$ cat config.mk
export PLATFORM = asap7
export DESIGN_NAME = sar_word_deser
export DESIGN_NICKNAME = d
export VERILOG_FILES = /design/src/rtl/sar_word_deser.sv
export SDC_FILE = /design/constraint.sdc
export NUM_CORES = 1
export LEC_CHECK = 0
export BUFFER_PORTS_ARGS = -buffer_cell BUFx2_ASAP7_75t_R
export CAP_MARGIN = 20
export CORE_MARGIN = 2
export CORE_UTILIZATION = 50
export CORNER = TC
export CTS_CLUSTER_SIZE = 25
export DETAILED_ROUTE_END_ITERATION = 12
export GPL_TIMING_DRIVEN = 0
export HOLD_SLACK_MARGIN = 2.0
export PLACE_DENSITY = 0.71
export REMOVE_ABC_BUFFERS = 1
export SYNTH_ARGS = -nofsm -noshare
export SYNTH_HDL_FRONTEND = slang
export SYNTH_SLANG_ARGS = --single-unit
$ cat constraint.sdc
# times in ps, capacitances in fF
create_clock -name CLK -period 280 [get_ports CLK]
set_clock_uncertainty 5 [all_clocks]
set_input_delay 14 -clock CLK [delete_from_list [all_inputs] [get_ports CLK]]
set_output_delay 14 -clock CLK [all_outputs]
set_load 10 [all_outputs]
$ cat src/rtl/sar_word_deser.sv
// Rebuilds parallel BITS-bit conversion words from the SAR logic's MSB-first serial result stream
// and queues them in a first-word-fall-through FIFO behind a valid/ready interface.
module sar_word_deser #(
    parameter int unsigned BITS  = 8,
    parameter int unsigned DEPTH = 4
) (
    input  logic                       CLK,
    input  logic                       XRST,
    input  logic                       COMP_CLK,
    input  logic                       DIGITAL_OUT,
    input  logic [BITS:0]              SDAC,
    output logic [BITS-1:0]            WORD_DATA,
    output logic                       WORD_VALID,
    input  logic                       WORD_READY,
    output logic [$clog2(DEPTH+1)-1:0] FIFO_LEVEL,
    output logic                       FRAME_ACTIVE,
    output logic                       OVERRUN,
    output logic                       SYNC_ERR,
    input  logic                       CLR_ERR
);

    localparam int unsigned PW = $clog2(DEPTH);
    localparam int unsigned LW = $clog2(DEPTH + 1);
    localparam int unsigned CW = $clog2(BITS);
    localparam logic [BITS:0]   MARK = {1'b1, {BITS{1'b0}}};
    localparam logic [CW-1:0]   LAST = CW'(BITS - 1);
    localparam logic [LW-1:0]   FULL = LW'(DEPTH);

    typedef enum logic {StHunt, StActive} state_e;

    state_e          state_q;
    logic [CW-1:0]   cnt_q;
    logic [BITS-2:0] shreg_q;
    logic            cc_q;
    logic            mark_q;

    logic [BITS-1:0] mem [DEPTH];
    logic [PW-1:0]   wr_ptr_q;
    logic [PW-1:0]   rd_ptr_q;
    logic [LW-1:0]   level_q;
    logic            overrun_q;
    logic            sync_err_q;

    logic            rise;
    logic            fall;
    logic            push;
    logic            pop;
    logic            full;
    logic            wr_en;
    logic            sync_hit;
    logic [BITS-1:0] push_word;

    assign rise      = COMP_CLK & ~cc_q;
    assign fall      = ~COMP_CLK & cc_q;
    assign push_word = {shreg_q, DIGITAL_OUT};
    assign push      = fall & ~mark_q & (state_q == StActive) & (cnt_q == LAST);
    assign sync_hit  = fall & mark_q & (state_q == StActive);
    assign full      = (level_q == FULL);
    assign pop       = (level_q != '0) & WORD_READY;
    // A full FIFO still accepts a word when the head leaves on the same edge.
    assign wr_en     = push & (~full | pop);

    always_ff @(posedge CLK or negedge XRST) begin
        if (!XRST) begin
            state_q <= StHunt;
            cnt_q   <= '0;
            shreg_q <= '0;
            cc_q    <= 1'b0;
            mark_q  <= 1'b0;
        end else begin
            cc_q <= COMP_CLK;
            if (rise) begin
                mark_q <= (SDAC == MARK);
            end
            if (fall) begin
                if (mark_q) begin
                    // A marker always (re)starts a frame, mid-frame or not.
                    shreg_q <= {{(BITS - 2){1'b0}}, DIGITAL_OUT};
                    cnt_q   <= CW'(1);
                    state_q <= StActive;
                end else if (state_q == StActive) begin
                    shreg_q <= {shreg_q[BITS-3:0], DIGITAL_OUT};
                    if (cnt_q == LAST) begin
                        cnt_q   <= '0;
                        state_q <= StHunt;
                    end else begin
                        cnt_q <= cnt_q + CW'(1);
                    end
                end
            end
        end
    end

    always_ff @(posedge CLK or negedge XRST) begin
        if (!XRST) begin
            wr_ptr_q   <= '0;
            rd_ptr_q   <= '0;
            level_q    <= '0;
            overrun_q  <= 1'b0;
            sync_err_q <= 1'b0;
        end else begin
            if (wr_en) begin
                wr_ptr_q <= wr_ptr_q + PW'(1);
            end
            if (pop) begin
                rd_ptr_q <= rd_ptr_q + PW'(1);
            end
            case ({wr_en, pop})
                2'b10:   level_q <= level_q + LW'(1);
                2'b01:   level_q <= level_q - LW'(1);
                default: level_q <= level_q;
            endcase
            if (push & ~wr_en) begin
                overrun_q <= 1'b1;
            end else if (CLR_ERR) begin
                overrun_q <= 1'b0;
            end
            if (sync_hit) begin
                sync_err_q <= 1'b1;
            end else if (CLR_ERR) begin
                sync_err_q <= 1'b0;
            end
        end
    end

    always_ff @(posedge CLK) begin
        if (wr_en) begin
            mem[wr_ptr_q] <= push_word;
        end
    end

    assign WORD_VALID   = (level_q != '0);
    assign WORD_DATA    = WORD_VALID ? mem[rd_ptr_q] : '0;
    assign FIFO_LEVEL   = level_q;
    assign FRAME_ACTIVE = (state_q == StActive);
    assign OVERRUN      = overrun_q;
    assign SYNC_ERR     = sync_err_q;

endmodule
# Yosys cells after proc, flatten, opt, wreduce, memory -nomap -nowiden
# Memories as Yosys holds them, arrays and structs flattened.
# Cells that the tools add are included.
[classes]
n_reduce_logical = 6
eq_ne = 5
bitwise_logic = 16
mux = 15
addsub = 5
[ops]
columns = ["cell", "n"]
rows = [
  ["7-bit two-way mux", 2],
  ["1-bit AND", 10],
  ["9-bit == test (second input constant)", 1],
  ["3-bit two-way mux", 3],
  ["1-bit two-way mux", 8],
  ["8-bit two-way mux", 1],
  ["2-bit nonzero test", 4],
  ["3-bit by 1-bit adder with 3-bit output (second input constant)", 2],
  ["3-bit == test (second input constant)", 2],
  ["3-bit one-hot mux with 2 select lines", 1],
  ["1-bit inverter", 5],
  ["2-bit by 1-bit adder with 2-bit output (second input constant)", 2],
  ["3-bit nonzero test", 1],
  ["3-bit by 1-bit subtractor with 3-bit output (second input constant)", 1],
  ["2-bit by 1-bit == test with 1-bit output (second input constant)", 1],
  ["2-bit == test (second input constant)", 1],
  ["2-bit AND reduction", 1],
  ["1-bit bitwise OR", 1],
]
[word_totals]
mem_bits_rw = 32
memories = 1
wordCells = 58
inputBits = 15
reg_bits = 22
[mem_list]
columns = ["memory", "words", "width", "read_ports", "rd_ports_with_merged_regs", "wr", "line_no", "rtl"]
rows = [
  ["mem", 4, 8, 1, 0, 1, "37", "logic [BITS-1:0] mem [DEPTH];"],
]

# Logic depth before layout (Yosys ltp)
# Gate-level depths: netlist of run 1.
[logic_depth]
depth_word = 9
ltp_mapped = 6

# Worst setup path before layout of run 1
# No wires, ideal clock.
[synth_timing]
kind = "register to register"
from = "register level_q[2] (netlist: FIFO_LEVEL[2])"
to = "register level_q[0] (netlist: FIFO_LEVEL[0])"
required_time_ps = 253.8
synth_period_minus_slack_ps = 278.1
arrival_ps = 251.9
stages_incl_launch_ff = 6
setup_slack_ps = 1.9
setup_time_ps = 21.2
path_cell_list = "DFFASRHQNx1 -> BUFx2 -> NAND3x1 -> AND2x2 -> OR3x1 -> AO221x1"
[synth_via]
elab_chain_cells = 6
elab_cells_between_ends = 10
classes_between = "eq/ne (3); mux (1); bitwise (4); reduce/logical (2)"
[synth_rtl]
columns = ["item", "line_no", "rtl"]
rows = [
  ["start, declared", "40", "logic [LW-1:0] level_q;"],
  ["start signal, assigned", "109", "2'b10: level_q <= level_q + LW'(1);"],
  ["start signal, assigned", "110", "2'b01: level_q <= level_q - LW'(1);"],
  ["start signal, assigned", "111", "default: level_q <= level_q;"],
  ["3-bit nonzero test *", "--", ""],
  ["net WORD_VALID", "13", "output logic WORD_VALID,"],
  ["1-bit AND *", "59", "assign pop = (level_q != '0) & WORD_READY;"],
  ["1-bit bitwise OR", "61", "assign wr_en = push & (~full | pop);"],
  ["1-bit AND", "61", ""],
  ["2-bit by 1-bit == test with 1-bit output or 2-bit == test (tied branches)", "108", "case ({wr_en, pop})"],
  ["3-bit one-hot mux with 2 select lines or 2-bit nonzero test (tied branches)", "--", ""],
]
# The timed path passes the listed nets; every way through them passes the cells marked *.
# A chain may end at the register's enable or synchronous reset.

# Worst setup path after layout of run 1
[layout_timing]
from = "register rd_ptr_q[1]"
to = "output port WORD_DATA[3]"
[layout_via]
elab_chain_cells = 2
[layout_rtl]
columns = ["item", "line_no", "rtl"]
rows = [
  ["start, declared", "39", "logic [PW-1:0] rd_ptr_q;"],
  ["start signal, assigned", "106", "rd_ptr_q <= rd_ptr_q + PW'(1);"],
  ["memory 4 x 8 bit", "--", ""],
  ["8-bit two-way mux", "133", "assign WORD_DATA = WORD_VALID ? mem[rd_ptr_q] : '0;"],
  ["end, declared", "12", "output logic [BITS-1:0] WORD_DATA,"],
]
# Every way passes these cells.

==> results.toml, run 1 <==
[worst_setup_path]
timing.critical_path.cells = "BUFx6f, BUFx6f, NAND2x1, OA211x2, OA21x2, BUFx6f"
critical-path-max-stage-delay_ps = 67
rrSetupSlack_ps = 5
crit_path_end_kind = "output port"
cpMaxStageDelayCell = "DFFASRHQNx1_ASAP7_75t_R"
critPathMostFrequentCell = "BUFx6f_ASAP7_75t_R"
cp-start-kind = "flip-flop"
worst-endpoint-required_ps = 261
worst-path-max-fanout = 5
arrival_ps = 270
timing.setup.critical_path_class = "flip-flop to output port"

[clock_tree]
clock_tree.buffer_depth = 2
tritoncts = "done"
cts_sinks = 54
clk_transition_reported_paths_ps = 49
worstSkewPairLatency_ps = 60
tritoncts.num_buffers = 5
clockRootBuffer = "BUFx2_ASAP7_75t_R"
h-tree-depth = 2

[final_layout]
final_nets = 386
final_layout_size_suffix_gt1_share_pct = 41.40
insertedDiodeCount = 0
finish.cell_count_without_fillers = 436
syn2layout_area_growth_pct = 22.68
finish.instance_area_um2 = 48.97

[routing]
dr_total_vias = 2924
dr.first_iter.drc_count = 86
drt-wirelength-per-cell_um = 1.908
highest_layer = "M5"
remaining_number_of_nets_flagged_by_the_antenna_check_after_routing = 0
drc_errors = 0
drt-pass1-iter-count = 2
routed-wl-m3_um = 430
wl_m4_um = 65
finalWirelength_um = 832
viasPerCell = 6.706
drt-m2-wl_um = 314

[die]
start_util_pct = 52.17
core_region_area_um2 = 76.52
io_count = 30
row_count = 32
floorplan.die_area_um2 = 167.3
dieWidth_um = 12.94
floorplan.die.height_um = 12.94

[timing]
max-slew-margin-rel_pct = 67.30
final_setup_violating_endpoints = 8
grt_setup_unrepaired = "yes"
max_freq_ghz = 3.464
finalWorstSetupSlack_ps = -8.716
hold_viol_final = 0
period_minus_slack_ps = 288.7
drv_slew = 0
setup-tns-final_ps = -62.16
min_period_over_period_pct = 103.1
timing_worst_slew_pin_value_ps = 104.6

[synthesis]
synthCells = 290
syn_area_um2 = 39.92
ys_ff_latch = 54
postSynth.asyncResetShare_pct = 40.74
synth-warning-count = 1
synth.largest_area_cell = "DFFHQNx1_ASAP7_75t_R"
synth.top_cells.by_area = "DFFHQNx1_ASAP7_75t_R (23%), DFFASRHQNx1_ASAP7_75t_R (21%), AOI21x1_ASAP7_75t_R (8.8%)"
synthFlopType = "DFFHQNx1_ASAP7_75t_R"
synth_top_cells_by_count = "INVx1_ASAP7_75t_R (33), DFFHQNx1_ASAP7_75t_R (32), AOI21x1_ASAP7_75t_R (30), OA21x2_ASAP7_75t_R (27), NAND2x1_ASAP7_75t_R (24)"
yosysMostFrequentCell = "INVx1_ASAP7_75t_R"
synth_cell_type_count = 31
post_synth.cell_area_avg_um2 = 0.1377
yosysSeqAreaShare_pct = 44.27
synth.top_cell.area_share_pct = 23.37

[status]
violated_checks = "negative setup slack"
status = "complete, but fails checks"

[power_and_ir_drop]
finalPower_mw = 1.196
power.density_nw_per_um2 = 24430
ir_drop_mv = 6.019
power_leakage_nw = 41.35

[global_routing]
vias_in_the_first_global_route = 2690
grt_start_max_net_pins = 23
overflow_left_after_global_routing = 0
grt_first_pass_wirelength_um = 1313
groute.usage.overall_pct = 6.047

[placed_design]
port-buffer-count = 29
gpl.final_weighted_congestion = 0.5534
placedCellCount = 380
dp.final_hpwl_um = 511.7
place_area_um2 = 42.82

[flow_run]
drv.max_cap_violation_count = 0

[hold_path]
holdCritPathClass = "input pin to flip-flop"
-- what timing repair did --
| action | CTS | global route |
|---|---|---|
| setup endpoints to repair | 47 | 28 |
| pin swaps | 5 | 9 |
| hold endpoints to repair | 33 | 2 |
| gates cloned | 3 | 1 |
| setup buffers | 18 | 4 |
| gates resized for setup | 32 | 5 |
| hold buffers | 20 | 2 |
-- area by class of cell --
| type | count | area (µm²) |
|---|---|---|
| timing repair buffer | 75 | 6.780 |
| tap | 64 | 1.866 |
| clock inverter | 1 | 0.07290 |
| fill | 410 | 27.54 |
| sequential | 54 | 17.67 |
| inverter | 33 | 1.443 |
| clock buffer | 7 | 0.8748 |
| multi-input combinational | 180 | 19.30 |
| tie | 22 | 0.9623 |
-- where the power goes --
part	total [mW]	internal, mW	switching (mW)
logic	0.644	0.297	0.346
registers	0.421	0.338	0.0823
clock network	0.132	0.0586	0.0732
total	1.20	0.694	0.502
-- routing by layer --
| layer | global-route usage (%) | vias to the layer above |
|---|---|---|
| M1 | - | 1136 |
| M2 | 13.52 | 1608 |
| M3 | 12.68 | 151 |
| M4 | 1.531 | 29 |
| M5 | 1.495 | 0 |
| M6 | 0 | 0 |
| M7 | 0 | - |
-- registers in the layout, indices dropped and copies added (netlist names) --
register,count
SYNC_ERR,1
cnt_q,3
cc_q,1
rd_ptr_q,2
FRAME_ACTIVE,1
FIFO_LEVEL,3
OVERRUN,1
mark_q,1
mem,32
wr_ptr_q,2
shreg_q,7
-- worst max-delay path: cells and delay by family, from the launching register on --
kind | cells | cell delay (ps)
buffers and inverters | 3 | 66
and+or+nand+nor | 1 | 9
AOI/OAI and AO/OA | 2 | 62
DFF | 1 | 67
-- logic make-up after synthesis --
family | after synthesis | synth area share [%]
AOI/OAI and AO/OA | 97 | 27.65
xor gates and xnor gates | 4 | 1.607
buffers and inverters | 57 | 8.619
DFF | 54 | 44.27
other | 1 | 0.1096
and+or+nand+nor | 77 | 17.75
-- final timing paths --
check	start	endpoint	cells after the start
max	rd_ptr_q[1]	WORD_DATA[3]	6
min	SDAC[2]	mark_q	6
max reg2reg	cc_q	mem[2][3]	4
min reg2reg	mem[2][5]	mem[2][5]	1
max in group asynchronous	XRST	cnt_q[2]	5
min in group asynchronous	XRST	SYNC_ERR	5
-- stage by stage --
stage,utilization [%],hold slack (ps),setup slack (ps)
final,64.01,15.64,-8.716
after global routing,64.01,12.64,-17.36
after CTS,62.92,2.872,-10.90
after detailed placement,55.96,20.96,-48.94
after global placement,55.96,20.83,-48.57
after floorplan,-,-12.16,-18.73
-- layout by cell type, fill, tap and decap left out, types with 2 or more instances in the layout --
cell / netlist / routed
BUFx2_ASAP7_75t_R: 19 / 49
INVx1_ASAP7_75t_R: 33 / 33
DFFHQNx1_ASAP7_75t_R: 32 / 32
AOI21x1_ASAP7_75t_R: 30 / 30
OA21x2_ASAP7_75t_R: 27 / 27
NAND2x1_ASAP7_75t_R: 24 / 24
DFFASRHQNx1_ASAP7_75t_R: 22 / 22
TIEHIx1_ASAP7_75t_R: 1 / 22
OA211x2_ASAP7_75t_R: 21 / 21
BUFx3_ASAP7_75t_R: 2 / 19
AND3x1_ASAP7_75t_R: 15 / 15
BUFx6f_ASAP7_75t_R: 3 / 11
OR3x1_ASAP7_75t_R: 10 / 9
OAI22x1_ASAP7_75t_R: 8 / 8
AND2x2_ASAP7_75t_R: 5 / 5
NOR2x1_ASAP7_75t_R: 7 / 5
AO21x1_ASAP7_75t_R: 4 / 4
OR2x2_ASAP7_75t_R: 3 / 3
OAI21x1_ASAP7_75t_R: 3 / 3
XNOR2x2_ASAP7_75t_R: 3 / 3
AND4x1_ASAP7_75t_R: 3 / 3
OR3x2_ASAP7_75t_R: 1 / 2
OR4x2_ASAP7_75t_R: 0 / 2
NOR2x2_ASAP7_75t_R: 0 / 2
AND5x1_ASAP7_75t_R: 2 / 2
AO21x2_ASAP7_75t_R: 2 / 2
OR4x1_ASAP7_75t_R: 4 / 2
(Power assumes the default switching activity.)
==> inputs of run 2 (changes only) <==
CORE_UTILIZATION = 55   (was 50)
PLACE_DENSITY = 0.77   (was 0.71)
==> results.toml, run 2 (synthesis results as in run 1) <==
[die]
io_count = 30
floorplan.die_area_um2 = 156.7
row_count = 30
core_region_area_um2 = 68.23
start_util_pct = 58.50
dieWidth_um = 12.52
floorplan.die.height_um = 12.52

[worst_setup_path]
count_of_cells_along_the_worst_register_to_register_path = 4
cpMaxStageDelayCell = "DFFASRHQNx1_ASAP7_75t_R"
timing.setup.critical_path_class = "flip-flop to output port"
startpoint = "rd_ptr_q[1]"
worst_r2r_endpoint = "mem[2][5]"
timing.critical_path.cells = "BUFx3, BUFx6f, NAND2x1, OA211x2, OA21x2, BUFx6f"
cp-start-kind = "flip-flop"
worst-path-max-fanout = 8
critPathCapture = "WORD_DATA[3]"
rrSetupSlack_ps = 5
worst-endpoint-required_ps = 261
crit_path_end_kind = "output port"
timing.rr.start = "cc_q"
arrival_ps = 275
critPathMostFrequentCell = "BUFx6f_ASAP7_75t_R"
critical-path-max-stage-delay_ps = 69

[global_routing]
overflow_left_after_global_routing = 0
groute.layer.m2.usage_pct = 15.34
grt_start_max_net_pins = 23
busiest_layer = "M2"
use_m4_pct = 2.097
groute.usage.overall_pct = 7.095
grt_first_pass_wirelength_um = 1399
vias_in_the_first_global_route = 2810
grt_util_m3_pct = 15.05

[timing]
setup-tns-final_ps = -98.79
finalWorstSetupSlack_ps = -13.60
final.hold.worst_slack_ps = 4.155
timing_worst_slew_pin_value_ps = 105.9
drv_slew = 0
hold_viol_final = 0
min_period_over_period_pct = 104.9
max-slew-margin-rel_pct = 66.92
grt_setup_unrepaired = "yes"
final_setup_violating_endpoints = 8
max_freq_ghz = 3.406
period_minus_slack_ps = 293.6

[placed_design]
place_ws_ps = -51.82
port-buffer-count = 29
gpl.final_weighted_congestion = 0.5579
placedCellCount = 376
dp.final_hpwl_um = 526.5

[status]
status = "complete, but fails checks"
violated_checks = "negative setup slack"

[routing]
viasPerCell = 7.062
dr.first_iter.drc_count = 66
drt-pass1-iter-count = 4
remaining_number_of_nets_flagged_by_the_antenna_check_after_routing = 0
finalWirelength_um = 898
drt-wirelength-per-cell_um = 2.069
drc_errors = 0
dr_total_vias = 3065

[hold_path]
holdCritPathClass = "input pin to flip-flop"
hold_path_depth = 4

[final_layout]
final_nets = 388
finish.cell_count_without_fillers = 434
top_reg_by_flops = "mem"
final_layout_size_suffix_gt1_share_pct = 41.98
layout.core_utilization_pct = 71.88
syn2layout_area_growth_pct = 22.86
insertedDiodeCount = 0
final_cell_mix = "BUFx2_ASAP7_75t_R (47), INVx1_ASAP7_75t_R (33), DFFHQNx1_ASAP7_75t_R (32)"
fillerInstances = 347
layout.cells.most_common = "BUFx2_ASAP7_75t_R"
largest_register_ffs = 32
reg.largest.list = "mem x32, shreg_q x7"

[clock_tree]
worstSkewPairLatency_ps = 59
tritoncts = "done"
tritoncts.num_buffers = 5
clockRootBuffer = "BUFx2_ASAP7_75t_R"
cts_sinks = 54
clock_tree.buffer_depth = 2
h-tree-depth = 2
clk_transition_reported_paths_ps = 46

[power_and_ir_drop]
power_leakage_nw = 41.62
power.density_nw_per_um2 = 24120
ir_drop_mv = 5.797

[flow_run]
drv.max_cap_violation_count = 0
run 2: cell types whose count changed in the layout (fill, tap and decap cells not counted), sizes merged:
cell	previous run	this run
BUF	82	84
run 2: layout make-up:
| cell class | count | area (µm²) | area share, % |
|---|---|---|---|
| clock inverter | 1 | 0.07290 | 0.1486 |
| tie | 22 | 0.9623 | 1.962 |
| multi-input combinational | 180 | 19.44 | 39.63 |
| clock buffer | 7 | 0.5540 | 1.130 |
| inverter | 33 | 1.443 | 2.943 |
| timing repair buffer | 77 | 7.159 | 14.60 |
| sequential | 54 | 17.67 | 36.03 |
| tap | 60 | 1.750 | 3.567 |
run 2: report_power, final:
group / switching, mW / internal (mW)
clock: 0.0690 / 0.0298
combinational: 0.357 / 0.308
sequential: 0.0806 / 0.338
total: 0.507 / 0.676
run 2: per-stage QoR:
stage	power, mW	area, µm²
6_report	1.183	49.05
4_1_cts	1.173	48.33
2_1_floorplan	0.8579	38.84
5_1_grt	1.218	49.05
3_3_place_gp	0.9437	42.70
3_5_place_dp	0.9513	42.70
run 2: repair_timing:
item / in CTS / in global routing
resized for setup: 37 / 2
gates cloned: 4 / 0
endpoints found under the hold margin: 33 / 0
setup buffers: 22 / 4
pin swaps: 23 / 6
endpoints found under the setup margin: 46 / 37
hold buffers: 20 / 0
run 2: critical path: cells and delay by family, from the launching register on:
| family | cells | cell delay [ps] |
|---|---|---|
| buffers and inverters | 3 | 73 |
| AND/OR/NAND/NOR | 1 | 10 |
| AO/OA/AOI/OAI | 2 | 61 |
| flip-flops | 1 | 69 |
run 2: worst min path at each step:
stage                     from            end  slack (ps)
finish              WORD_READY  FIFO_LEVEL[1]           4
global route        WORD_READY    rd_ptr_q[0]           3
CTS                 WORD_READY  FIFO_LEVEL[1]           2
detailed placement    COMP_CLK           cc_q          21
global placement      COMP_CLK           cc_q          21
floorplan                 XRST  FIFO_LEVEL[0]         -12
run 2: layer usage:
metal,routed length (µm),vias up
M6,0,0
M3,458,189
M4,86,35
M1,-,1139
M2,322,1702
M7,0,-
M5,29,0
